`src/rtl/multimode_counter_game_p.sv`:
```
// ---------------------------------------------------------------------------
// multimode_counter_game_p
//
// Parametrised up/down counter game. A WIDTH-bit counter steps by a small or
// large amount, up or down, selected by a 2-bit mode. Arriving at MAX scores
// a win and arriving at zero scores a loss. The first tally to reach
// GAME_LIMIT ends the game, and the block then freezes until reset.
//
// Optional feature macro: COUNTER_SATURATE_EN
//   defined   -> counting clamps at MAX / 0 instead of wrapping
//   undefined -> counting wraps modulo 2^WIDTH
//   Loads are never clamped.
//
// Ports:
//   clk         in   single clock, all state changes on posedge
//   reset       in   synchronous active-low reset
//   enable      in   count enable (a load is still accepted when low)
//   init_load   in   load strobe, has priority over enable
//   initvalue   in   [WIDTH]   load value
//   up_down     in   [2]       00 +small, 01 +large, 10 -small, 11 -large
//   counter     out  [WIDTH]   current count (registered)
//   winner      out  one-cycle pulse, counter has just entered MAX
//   loser       out  one-cycle pulse, counter has just entered 0
//   gameover    out  high from the deciding edge until reset
//   who         out  [2]       00 none, 10 winner decided, 01 loser decided
//   win_tally   out  [TALLY_W] wins so far (saturating)
//   lose_tally  out  [TALLY_W] losses so far (saturating)
// ---------------------------------------------------------------------------
module multimode_counter_game_p #(
    parameter int WIDTH      = 4,
    parameter int STEP_SMALL = 1,
    parameter int STEP_LARGE = 2,
    parameter int GAME_LIMIT = 15,
    parameter int TALLY_W    = $clog2(GAME_LIMIT + 1)
) (
    input  logic               clk,
    input  logic               reset,
    input  logic               enable,
    input  logic               init_load,
    input  logic [WIDTH-1:0]   initvalue,
    input  logic [1:0]         up_down,
    output logic [WIDTH-1:0]   counter,
    output logic               winner,
    output logic               loser,
    output logic               gameover,
    output logic [1:0]         who,
    output logic [TALLY_W-1:0] win_tally,
    output logic [TALLY_W-1:0] lose_tally
);

    localparam logic       ST_PLAY = 1'b0;
    localparam logic       ST_OVER = 1'b1;

    localparam logic [WIDTH-1:0]   MAX_VAL = {WIDTH{1'b1}};
    localparam logic [WIDTH:0]     STEP_S  = (WIDTH + 1)'(STEP_SMALL);
    localparam logic [WIDTH:0]     STEP_L  = (WIDTH + 1)'(STEP_LARGE);
    localparam logic [TALLY_W-1:0] LIMIT_T = TALLY_W'(GAME_LIMIT);
    localparam logic [TALLY_W-1:0] ONE_T   = TALLY_W'(1);

    logic             state;
    logic [WIDTH:0]   step;
    logic [WIDTH:0]   up_sum;
    logic [WIDTH:0]   down_diff;
    logic [WIDTH-1:0] next_count;
    logic             hit_max;
    logic             hit_zero;

    // Next count in PLAY. The extra top bit of up_sum/down_diff is the
    // carry/borrow; it is discarded for wrap and used to clamp when saturating.
    always_comb begin
        step       = up_down[0] ? STEP_L : STEP_S;
        up_sum     = {1'b0, counter} + step;
        down_diff  = {1'b0, counter} - step;
        next_count = counter;
        if (init_load) begin
            next_count = initvalue;
        end else if (enable) begin
            if (!up_down[1]) begin
`ifdef COUNTER_SATURATE_EN
                next_count = up_sum[WIDTH] ? MAX_VAL : up_sum[WIDTH-1:0];
`else
                next_count = up_sum[WIDTH-1:0];
`endif
            end else begin
`ifdef COUNTER_SATURATE_EN
                next_count = down_diff[WIDTH] ? '0 : down_diff[WIDTH-1:0];
`else
                next_count = down_diff[WIDTH-1:0];
`endif
            end
        end
    end

    // Entry detection: only a change into MAX or 0 scores, never a hold.
    assign hit_max  = (next_count == MAX_VAL) && (counter != MAX_VAL);
    assign hit_zero = (next_count == '0) && (counter != '0);

    // Registered game state. The deciding tally increment, gameover, who and
    // the move to OVER all happen on the same edge as the pulse.
    always_ff @(posedge clk) begin
        if (!reset) begin
            state      <= ST_PLAY;
            counter    <= '0;
            winner     <= 1'b0;
            loser      <= 1'b0;
            gameover   <= 1'b0;
            who        <= 2'b00;
            win_tally  <= '0;
            lose_tally <= '0;
        end else if (state == ST_PLAY) begin
            counter <= next_count;
            winner  <= hit_max;
            loser   <= hit_zero;
            if (hit_max && (win_tally != LIMIT_T)) begin
                win_tally <= win_tally + ONE_T;
                if ((win_tally + ONE_T) == LIMIT_T) begin
                    gameover <= 1'b1;
                    who      <= 2'b10;
                    state    <= ST_OVER;
                end
            end
            if (hit_zero && (lose_tally != LIMIT_T)) begin
                lose_tally <= lose_tally + ONE_T;
                if ((lose_tally + ONE_T) == LIMIT_T) begin
                    gameover <= 1'b1;
                    who      <= 2'b01;
                    state    <= ST_OVER;
                end
            end
        end else begin
            winner <= 1'b0;
            loser  <= 1'b0;
        end
    end

endmodule
```
`config.mk`:
```
export PLATFORM = asap7
export DESIGN_NAME = multimode_counter_game_p
export DESIGN_NICKNAME = d
export VERILOG_FILES = /design/src/rtl/multimode_counter_game_p.sv
export SDC_FILE = /design/constraint.sdc
export NUM_CORES = 1
export LEC_CHECK = 0
export ABC_AREA = 0
export BUFFER_PORTS_ARGS = -buffer_cell BUFx3_ASAP7_75t_R
export CORE_UTILIZATION = 55
export CORNER = BC
export DETAILED_ROUTE_END_ITERATION = 12
export PLACE_DENSITY = 0.79
export SLEW_MARGIN = 20
export SYNTH_ARGS = -nofsm -noshare
export SYNTH_HDL_FRONTEND = slang
export SYNTH_SLANG_ARGS = --single-unit
```
`constraint.sdc`:
```
# times in ps, capacitances in fF
create_clock -name clk -period 318 [get_ports clk]
set_clock_uncertainty 10 [all_clocks]
set_input_delay 63.6 -clock clk [delete_from_list [all_inputs] [get_ports clk]]
set_output_delay 63.6 -clock clk [all_outputs]
set_load 1 [all_outputs]
```
`asap7_excerpts/config.mk`:
```
# From asap7/config.mk (excerpt)
# The design's config.mk overrides what is set with ?=.
export DONT_USE_CELLS          = *x1p*_ASAP7* *xp*_ASAP7*
export DONT_USE_CELLS          += SDF* ICG*
export IO_PLACER_H             ?= M4
export IO_PLACER_V             ?= M5
export MIN_ROUTING_LAYER       ?= M2
export MIN_CLK_ROUTING_LAYER   ?= M4
export MAX_ROUTING_LAYER       ?= M7
```
`asap7_excerpts/tech.lef`:
```
# From asap7/lef/asap7_tech_1x_201209.lef (excerpt)
LAYER M1
  TYPE ROUTING ;
  DIRECTION VERTICAL ;
  PITCH 0.036 ;
  WIDTH 0.018 ;
END M1
LAYER M2
  TYPE ROUTING ;
  DIRECTION HORIZONTAL ;
  WIDTH 0.018 ;
  PITCH 0.045 0.036 ;
END M2
LAYER M3
  TYPE ROUTING ;
  DIRECTION VERTICAL ;
  PITCH 0.036 ;
  WIDTH 0.018 ;
END M3
LAYER M4
  TYPE ROUTING ;
  DIRECTION HORIZONTAL ;
  PITCH 0.048 ;
  WIDTH 0.024 ;
END M4
LAYER M5
  TYPE ROUTING ;
  DIRECTION VERTICAL ;
  PITCH 0.048 ;
  WIDTH 0.024 ;
END M5
LAYER M6
  TYPE ROUTING ;
  DIRECTION HORIZONTAL ;
  PITCH 0.064 ;
  WIDTH 0.032 ;
END M6
LAYER M7
  TYPE ROUTING ;
  DIRECTION VERTICAL ;
  PITCH 0.064 ;
  WIDTH 0.032 ;
  TYPE ROUTING ;
  DIRECTION VERTICAL ;
END M7
# From asap7/lef/asap7sc7p5t_28_R_1x_220121a.lef (excerpt)
SITE asap7sc7p5t
  CLASS CORE ;
  SIZE 0.054 BY 0.270 ;
END asap7sc7p5t
```
`asap7_excerpts/setRC.tcl`:
```
# From asap7/setRC.tcl (excerpt)
# Resistance in kohm and capacitance in fF, per um of wire. Final timing uses extracted values instead.
set_layer_rc -layer M2 -resistance 4.62311E-02 -capacitance 1.84542E-01
set_layer_rc -layer M3 -resistance 3.63251E-02 -capacitance 1.53955E-01
set_layer_rc -layer M4 -resistance 2.03083E-02 -capacitance 1.89434E-01
set_layer_rc -layer M5 -resistance 1.93005E-02 -capacitance 1.71593E-01
set_layer_rc -layer M6 -resistance 1.18619E-02 -capacitance 1.76146E-01
set_layer_rc -layer M7 -resistance 1.25311E-02 -capacitance 1.47030E-01
set_wire_rc -signal -resistance 3.23151E-02 -capacitance 1.73323E-01
set_wire_rc -clock -resistance 5.13971E-02 -capacitance 1.44549E-01
```
`asap7_excerpts/cells.lib`:
```
/* An excerpt, not the whole library; the values are those that the flow read. Cells: for some kinds
   of gate, the type with the most total area after synthesis. Some cells of the worst setup path
   after synthesis are included. Delay tables are given for some arcs of that path, cut to the rows
   and columns near its slews and loads. Of an arc's conditions, only those that set its delay on
   the path are kept. Units and nominal conditions, the same in each file, are given once. Other
   cells, attributes and tables are omitted. */
/* asap7/lib/NLDM/asap7sc7p5t_INVBUF_RVT_FF_nldm_220122.lib.gz */
library (asap7sc7p5t_INVBUF_RVT_FF_nldm_211120) {
  delay_model : table_lookup;
  capacitive_load_unit (1,ff);
  leakage_power_unit : "1pW";
  time_unit : "1ps";
  voltage_unit : "1V";
  nom_temperature : 0;
  nom_voltage : 0.77;
  operating_conditions (PVT_0P77V_0C) {
    process : 1;
    temperature : 0;
    voltage : 0.77;
  }
  lu_table_template (delay_template_7x7_x1) {
    variable_1 : input_net_transition;
    variable_2 : total_output_net_capacitance;
  }
  cell (INVx1_ASAP7_75t_R) {
    area : 0.04374;
    leakage_power () {
      value : 32.6162;
    }
    pin (Y) {
      direction : output;
      function : "!A";
      max_capacitance : 46.08;
      timing () {
        related_pin : "A";
        timing_sense : negative_unate;
        timing_type : combinational;
        cell_fall (delay_template_7x7_x1) {
          index_1 ("5, 10");
          index_2 ("2.88, 5.76");
          values ( \
            "9.72935, 16.3992", \
            "11.3697, 17.9746" \
          );
        }
      }
    }
    pin (A) {
      direction : input;
      capacitance : 0.683716;
    }
  }
}
/* asap7/lib/NLDM/asap7sc7p5t_OA_RVT_FF_nldm_211120.lib.gz */
library (asap7sc7p5t_OA_RVT_FF_nldm_211120) {
  lu_table_template (delay_template_7x7_x1) {
    variable_1 : input_net_transition;
    variable_2 : total_output_net_capacitance;
  }
  cell (OA211x2_ASAP7_75t_R) {
    area : 0.11664;
    leakage_power () {
      value : 109.87;
    }
    pin (Y) {
      direction : output;
      function : "(A1 * B * C) + (A2 * B * C)";
      max_capacitance : 92.16;
      timing () {
        related_pin : "B";
        timing_sense : positive_unate;
        timing_type : combinational;
        when : "(A1 * A2 * C)";
        cell_fall (delay_template_7x7_x1) {
          index_1 ("5, 10, 20, 40");
          index_2 ("1.44, 2.88, 5.76");
          values ( \
            "25.5709, 28.4498, 33.0229", \
            "27.1545, 30.0301, 34.6137", \
            "30.2822, 33.1619, 37.7473", \
            "37.2423, 40.0897, 44.6696" \
          );
        }
      }
    }
    pin (A1) {
      direction : input;
      capacitance : 0.541166;
    }
    pin (A2) {
      direction : input;
      capacitance : 0.570419;
    }
    pin (B) {
      direction : input;
      capacitance : 0.437017;
    }
    pin (C) {
      direction : input;
      capacitance : 0.447261;
    }
  }
}
/* asap7/lib/NLDM/asap7sc7p5t_SIMPLE_RVT_FF_nldm_211120.lib.gz */
library (asap7sc7p5t_SIMPLE_RVT_FF_nldm_250407) {
  lu_table_template (delay_template_7x7) {
    variable_1 : input_net_transition;
    variable_2 : total_output_net_capacitance;
  }
  cell (AND2x4_ASAP7_75t_R) {
    area : 0.1458;
    pin (Y) {
      direction : output;
      function : "(A * B)";
      max_capacitance : 184.32;
      timing () {
        related_pin : "A";
        timing_sense : positive_unate;
        timing_type : combinational;
        cell_fall (delay_template_7x7) {
          index_1 ("10, 20");
          index_2 ("2.88, 5.76, 11.52");
          values ( \
            "15.9704, 18.202, 22.021", \
            "19.2737, 21.5035, 25.3264" \
          );
        }
      }
    }
    pin (A) {
      direction : input;
      capacitance : 1.12829;
    }
    pin (B) {
      direction : input;
      capacitance : 1.0873;
    }
  }
  cell (FAx1_ASAP7_75t_R) {
    area : 0.20412;
    pin (CON) {
      direction : output;
      function : "(!A * !B) + (!A * !CI) + (!B * !CI)";
      max_capacitance : 46.08;
      timing () {
        related_pin : "B";
        timing_sense : negative_unate;
        timing_type : combinational;
        when : "(!A * CI)";
        cell_rise (delay_template_7x7) {
          index_1 ("5, 10");
          index_2 ("1.44, 2.88");
          values ( \
            "18.8182, 26.2972", \
            "20.2073, 27.7432" \
          );
        }
      }
    }
    pin (SN) {
      direction : output;
      function : "(A * B * !CI) + (A * !B * CI) + (!A * B * CI) + (!A * !B * !CI)";
      max_capacitance : 46.08;
    }
    pin (A) {
      direction : input;
      capacitance : 2.04328;
    }
    pin (B) {
      direction : input;
      capacitance : 2.24198;
    }
    pin (CI) {
      direction : input;
      capacitance : 1.65129;
    }
  }
  cell (OR3x2_ASAP7_75t_R) {
    area : 0.10206;
    pin (Y) {
      direction : output;
      function : "(A) + (B) + (C)";
      max_capacitance : 92.16;
      timing () {
        related_pin : "C";
        timing_sense : positive_unate;
        timing_type : combinational;
        cell_fall (delay_template_7x7) {
          index_1 ("5, 10");
          index_2 ("1.44, 2.88");
          values ( \
            "24.4282, 27.352", \
            "25.3237, 28.2422" \
          );
        }
      }
    }
    pin (A) {
      direction : input;
      capacitance : 0.654571;
    }
    pin (B) {
      direction : input;
      capacitance : 0.613134;
    }
    pin (C) {
      direction : input;
      capacitance : 0.643408;
    }
  }
  cell (OR4x1_ASAP7_75t_R) {
    area : 0.10206;
    pin (Y) {
      direction : output;
      function : "(A) + (B) + (C) + (D)";
      max_capacitance : 46.08;
      timing () {
        related_pin : "B";
        timing_sense : positive_unate;
        timing_type : combinational;
        cell_fall (delay_template_7x7) {
          index_1 ("5, 10");
          index_2 ("2.88, 5.76");
          values ( \
            "31.3224, 39.2383", \
            "32.2623, 40.1823" \
          );
        }
      }
      timing () {
        related_pin : "C";
        timing_sense : positive_unate;
        timing_type : combinational;
        cell_fall (delay_template_7x7) {
          index_1 ("10, 20, 40, 80");
          index_2 ("1.44, 2.88");
          values ( \
            "28.7735, 33.4832", \
            "30.5369, 35.2469", \
            "33.6204, 38.3894", \
            "38.3431, 43.2666" \
          );
        }
      }
    }
    pin (A) {
      direction : input;
      capacitance : 0.65693;
    }
    pin (B) {
      direction : input;
      capacitance : 0.613645;
    }
    pin (C) {
      direction : input;
      capacitance : 0.612334;
    }
    pin (D) {
      direction : input;
      capacitance : 0.630443;
    }
  }
}
/* asap7/lib/NLDM/asap7sc7p5t_SEQ_RVT_FF_nldm_220123.lib */
library (asap7sc7p5t_SEQ_RVT_FF_nldm_220123) {
  cell (DFFHQNx1_ASAP7_75t_R) {
    area : 0.2916;
    leakage_power () {
      value : 150.698;
    }
    pin (QN) {
      direction : output;
      function : "IQN";
      max_capacitance : 46.08;
    }
    pin (CLK) {
      direction : input;
      capacitance : 0.52201;
    }
    pin (D) {
      direction : input;
      capacitance : 0.62135;
    }
    ff (IQN,IQNN) {
      clocked_on : "CLK";
      next_state : "!D";
    }
  }
}
```
Word-level counts from Yosys, hierarchy flattened
Cells that the tools add are included.
{"block": "word_totals", "wordCells": 46, "inputBits": 10, "out_inout_bits": 17, "regBits": 18}
{"block": "classes", "add_sub_neg": 4, "muxes": 17, "eq_ne": 6, "bitwise_logic": 2, "reduce_logical": 9}
{"cell": "$eq 4x4->1 const B", "count": 3}
{"cell": "$mux 4", "count": 3}
{"cell": "$ne 4x4->1 const B", "count": 3}
{"cell": "$mux 2", "count": 5}
{"cell": "$mux 1", "count": 9}
{"cell": "$add 4x1->4 const B", "count": 2}
{"cell": "$add 4x2->4", "count": 1}
{"cell": "$logic_and 1x1->1", "count": 4}
{"cell": "$logic_not 4->1", "count": 1}
{"cell": "$reduce_and 2->1", "count": 2}
{"cell": "$reduce_bool 4->1", "count": 1}
{"cell": "$sub 4x2->4", "count": 1}
{"cell": "$not 1->1", "count": 2}
{"cell": "$reduce_or 2->1", "count": 1}

Logic depth before layout (Yosys ltp)
{"block": "logic_depth", "word_depth": 12, "mapped_depth": 9, "depth_no_buf": 9}

Worst setup path before layout
No wires, ideal clock.
{"block": "synth_timing", "kind": "input port to flip-flop", "from": "input port up_down[0]", "to": "register who[1]", "arrival_ps": 282.6, "setup_time_ps": 10.1, "stages": 9, "path_buffers": 0, "slack_ps": 15.3, "required_time_ps": 297.9, "path_cell_list": "INVx1 > AND2x2 > FAx1 > AND2x4 > OR3x2 > AND2x4 > OR4x1 > OR4x1 > OA211x2"}
{"block": "synth_via", "elab_chain_cells": 11, "word_cells_on_any_way": 15, "cone_classes": "add/sub (2); eq/ne (1); mux (7); reduce/logical (5)"}
{"item": "start: declaration", "line_no": "41", "source": "input logic [1:0] up_down,"}
{"item": "$mux 2 (*)", "line_no": "71", "source": "step = up_down[0] ? STEP_L : STEP_S;"}
{"item": "$add 4x2->4 or $sub 4x2->4 (tied branches)", "line_no": "72, 73"}
{"item": "$mux 4 (*)", "line_no": "78", "source": "if (!up_down[1]) begin"}
{"item": "$mux 4 (*)", "line_no": "77", "source": "end else if (enable) begin"}
{"item": "$mux 4 (*)", "line_no": "75", "source": "if (init_load) begin"}
{"item": "$eq 4x4->1", "line_no": "95", "source": "assign hit_max = (next_count == MAX_VAL) && (counter != MAX_VAL);"}
{"item": "$logic_and 1x1->1", "line_no": "95"}
{"item": "$logic_and 1x1->1", "line_no": "114", "source": "if (hit_max && (win_tally != LIMIT_T)) begin"}
{"item": "$mux 2", "line_no": "114"}
{"item": "$mux 2", "line_no": "124", "source": "if ((lose_tally + ONE_T) == LIMIT_T) begin"}
{"item": "$mux 2 (*)", "line_no": "122", "source": "if (hit_zero && (lose_tally != LIMIT_T)) begin"}
{"item": "end signal: assignment", "line_no": "107", "source": "who <= 2'b00;"}
{"item": "end signal: assignment", "line_no": "118", "source": "who <= 2'b10;"}
{"item": "end signal: assignment", "line_no": "126", "source": "who <= 2'b01;"}
{"item": "end: declaration", "line_no": "46", "source": "output logic [1:0] who,"}
Mark *: on every way between the ends. The rest lies on a longest branch, timed or not.
A chain may end at the register's enable or synchronous reset.

Final worst setup path
{"block": "layout_timing", "from": "input port up_down[0]", "to": "register who[0]"}
Same word-level chain as after synthesis.

Use of the excerpt's cells after synthesis
{"cell": "DFFHQNx1", "count": 18, "area_um2": 5.249}
{"cell": "INVx1", "count": 22, "area_um2": 0.962}
{"cell": "OA211x2", "count": 8, "area_um2": 0.933}
{"cell": "OR4x1", "count": 5, "area_um2": 0.510}
{"cell": "AND2x4", "count": 2, "area_um2": 0.292}
{"cell": "FAx1", "count": 1, "area_um2": 0.204}
{"cell": "OR3x2", "count": 1, "area_um2": 0.102}
{"cell": "types not in the excerpt (35)", "count": 82, "area_um2": 9.608}
{"cell": "all cells", "count": 139, "area_um2": 17.860}

Worst setup path after synthesis, arc by arc
No wires, ideal clock.
{"block": "synth_launch", "kind": "input port to flip-flop", "input_arrival_ps": 63.6}
{"cell": "INVx1", "arc": "A to Y", "edge_in_out": "rise to fall", "in_slew_ps": 0.0, "output_load_fF": 3.62, "arc_delay_ps": 9.8}
{"cell": "AND2x2", "arc": "B to Y", "edge_in_out": "fall to fall", "in_slew_ps": 18.5, "output_load_fF": 2.24, "arc_delay_ps": 19.5}
{"cell": "FAx1", "arc": "B to CON", "edge_in_out": "fall to rise", "in_slew_ps": 9.2, "output_load_fF": 1.70, "arc_delay_ps": 21.3}
{"cell": "FAx1", "arc": "CON to SN", "edge_in_out": "rise to fall", "in_slew_ps": 39.2, "output_load_fF": 1.09, "arc_delay_ps": 15.7}
{"cell": "AND2x4", "arc": "B to Y", "edge_in_out": "fall to fall", "in_slew_ps": 30.2, "output_load_fF": 0.64, "arc_delay_ps": 18.8}
{"cell": "OR3x2", "arc": "C to Y", "edge_in_out": "fall to fall", "in_slew_ps": 5.1, "output_load_fF": 2.35, "arc_delay_ps": 26.3}
{"cell": "AND2x4", "arc": "A to Y", "edge_in_out": "fall to fall", "in_slew_ps": 12.5, "output_load_fF": 2.80, "arc_delay_ps": 16.7}
{"cell": "OR4x1", "arc": "B to Y", "edge_in_out": "fall to fall", "in_slew_ps": 7.1, "output_load_fF": 2.92, "arc_delay_ps": 31.8}
{"cell": "OR4x1", "arc": "C to Y", "edge_in_out": "fall to fall", "in_slew_ps": 20.9, "output_load_fF": 1.76, "arc_delay_ps": 31.7}
{"cell": "OA211x2", "arc": "B to Y", "edge_in_out": "fall to fall", "in_slew_ps": 15.3, "output_load_fF": 0.62, "arc_delay_ps": 27.2}
{"block": "synth_path_end", "arrival_ps": 282.6, "required_time_ps": 297.9, "slack_ps": 15.3}

==> impl_metrics.tcl <==
set metrics [dict create \
    r2r_slack_ps 40 \
    first_global_vias 1282 \
    fin_area_um2 21.2 \
    reg2reg_from "counter[1]" \
    reg2reg_depth 8 \
    detail_route.iter0.violations 20 \
    crit_fanout 5 \
    cts-resized-gates 0 \
    synth_fp_nets 150 \
    p_leak_nw 13.8 \
    min_period_over_period 0.881 \
    routed_via_density 6.33 \
    grt_overflow 0 \
    fin_nets 178 \
    yosysUniqueCellTypes 42 \
    clock_path_buffers 2 \
    status "finished, final reports clean" \
    cp.arrival_ps 293 \
    yosys.area.top_type "DFFHQNx1" \
    crit_slowest_cell "FAx1" \
    synth_area_leaders "DFFHQNx1 29%, INVx1 5.4%, OA211x2 5.2%, NAND3x1 4.5%, AND3x1 3.9%" \
    worstPathRequired_ps 331 \
    peakVddDrop_mv 4.97 \
    die_y_um 7.70 \
    cts.sink_count 18 \
    hold_class "register to register" \
    syn-cell-area_um2 17.9 \
    clkLatencyLatePin_ps 34 \
    synthTopCellsByCount "22 x INVx1, 18 x DFFHQNx1, 8 x AND3x1, 8 x NAND2x1, 8 x OA211x2" \
    start_util 0.583 \
    cp_top_family "simple AND/OR/NAND/NOR gates" \
    worst_pin_slew_ps 64.6 \
    synthSimpleGateAreaFrac 0.377 \
    async_reset_ff_frac 0 \
    gp_congestion 0.473 \
    hold-path-endpoint "win_tally[2]" \
    path_clk_slew_ps 22 \
    ys_seq_area_frac 0.294 \
    slew_headroom 0.798 \
    rows 20 \
    finalSetupViolCount 0 \
    synthXorXnorAreaFrac 0.00980 \
    ant_nets 0 \
    wl_m2_um 125 \
    grt_max_degree 17 \
    hold_viol 0 \
    finalMaxSlewViolations 0 \
    dieArea_um2 59.3 \
    synth-main-ff-cell "DFFHQNx1" \
    synth_compound_area_frac 0.203 \
    postPlaceCellArea_um2 20.9 \
    drt_first_pass_iters 2 \
    cts_buffers 3 \
    antenna_cells 0 \
    yosysWarnings 1 \
    post-synth-top-count-cell "INVx1" \
    synth_comb_area_leader "simple AND/OR/NAND/NOR gates" \
    cts_hold_buf 0 \
    cts_root_buf "BUFx2" \
    path_cells "BUFx3 > INVx1 > AND2x2 > FAx1 > AND2x4 > OR3x2 > AND2x4 > OR4x1 > OR4x1 > BUFx3 > OAI22x1" \
    holdPathStages 1 \
    tns_ps 0 \
    dp_hpwl_um 249 \
    synth_fa_ha_area_frac 0.0114 \
    htree_levels 1 \
    postRouteWirelength_um 310 \
    fill_cells 178 \
    wl_per_cell_um 1.50 \
    io_pins 27 \
    ys_ff_latch 18 \
    slowest_delay_ps 39 \
    setup.worst_path.start_class "primary input" \
    drive_above_1_share 0.422 \
    grt_pass1_wl_um 538 \
    synth_top_cell_area_share 0.294 \
    max_cap_viol_count 0 \
    path_buf_inv 3 \
    rsz0062_at_grt "no" \
    cts_tree "built" \
    core_area_um2 30.6 \
    io_buffers 26 \
    fin_ws_ps 37.8 \
    avgSynthCellArea_um2 0.128 \
    via_count 1303 \
    grt_use_total 0.0684 \
    die_width_um 7.70 \
    cp-end-kind "register" \
    route.detailed.drc 0 \
    min-delay-start "win_tally[3]" \
    area_delta_synth_final_pct 18.9 \
    r2r_end "who[0]" \
    place_ws_ps -1.04 \
    wl_m3_um 145 \
    wl_m4_um 22 \
    critPathKind "primary input to register" \
    syn_inst 139 \
    period_needed_ps 280 \
    cts_setup_buffers 0 \
    max_freq_mhz 3570 \
    power_density_mw_per_mm2 9030 \
]
power breakdown:
part	total, W	internal, W	switching [W]
sequential	0.0000922	0.0000882	0.00000396
clock	0.0000477	0.0000204	0.0000274
combinational	0.0000517	0.0000245	0.0000272
total	0.000192	0.000133	0.0000585
state kept, by name, summed over array words and instances, names as in the netlist:
register,cells
who,2
counter,4
loser,1
lose_tally,4
win_tally,4
state,1
winner,1
gameover,1
routing by layer:
metal	GRT usage	up-vias	share of wire
M7	0	-	0
M6	0	0	0
M5	0.0267	0	0.052
M4	0.0276	18	0.071
M3	0.126	62	0.47
M2	0.155	687	0.40
M1	-	536	-
cells by family after synthesis:
logic type               after synthesis
XOR/XNOR                               1
flip-flops                            18
AO/OA/AOI/OAI                         26
buffers and inverters                 31
adder cells (fa/ha/maj)                1
AND/OR/NAND/NOR                       62
per-stage QoR:
step / total power [W] / utilization / hold slack, ps / cells
global placement: 0.000147 / 0.682 / 29.0 / 202
floorplan: 0.000138 / - / 27.9 / 139
global route: 0.000196 / 0.693 / 33.8 / 206
CTS: 0.000192 / 0.693 / 31.5 / 206
finish: 0.000192 / 0.693 / 30.6 / 206
detailed placement: 0.000147 / 0.682 / 30.8 / 202
worst max path at each step:
stage                     startpoint             to  slack [ps]  cells past startpoint
after CTS                 up_down[0]         who[0]          39                     11
after detailed placement  up_down[0]  lose_tally[0]          -1                     10
after floorplan           up_down[0]         who[1]          15                      9
after global routing      up_down[0]         who[0]          32                     11
after global placement    up_down[0]  lose_tally[0]           4                     10
final                     up_down[0]         who[0]          38                     11
area by class of cell:
cell class,instances,area (um2),area share
clock buffers,4,0.335,0.0158
inverters,25,1.20,0.0563
multi-input cells,90,10.7,0.506
flip-flops and latches,18,5.25,0.247
well taps,40,1.17,0.0549
repair buffers,29,2.54,0.120
cells in the final DEF, fill, tap and decap left out, types with 2 or more instances in the layout:
master and instances:
AND5x1 3, BUFx2 3, OR3x1 5, NAND3x1 5, OA211x2 8, OA21x2 2, AND2x4 2, AND3x1 8
AOI21x1 3, BUFx3 29, AND2x2 6, OR2x2 5, AOI221x1 2, OR4x1 5, OR5x1 2, AO31x2 2
DFFHQNx1 18, INVx1 22, NOR2x1 4, NAND2x1 8, AO21x1 3
No activity file was read; power rests on OpenSTA's default activity.
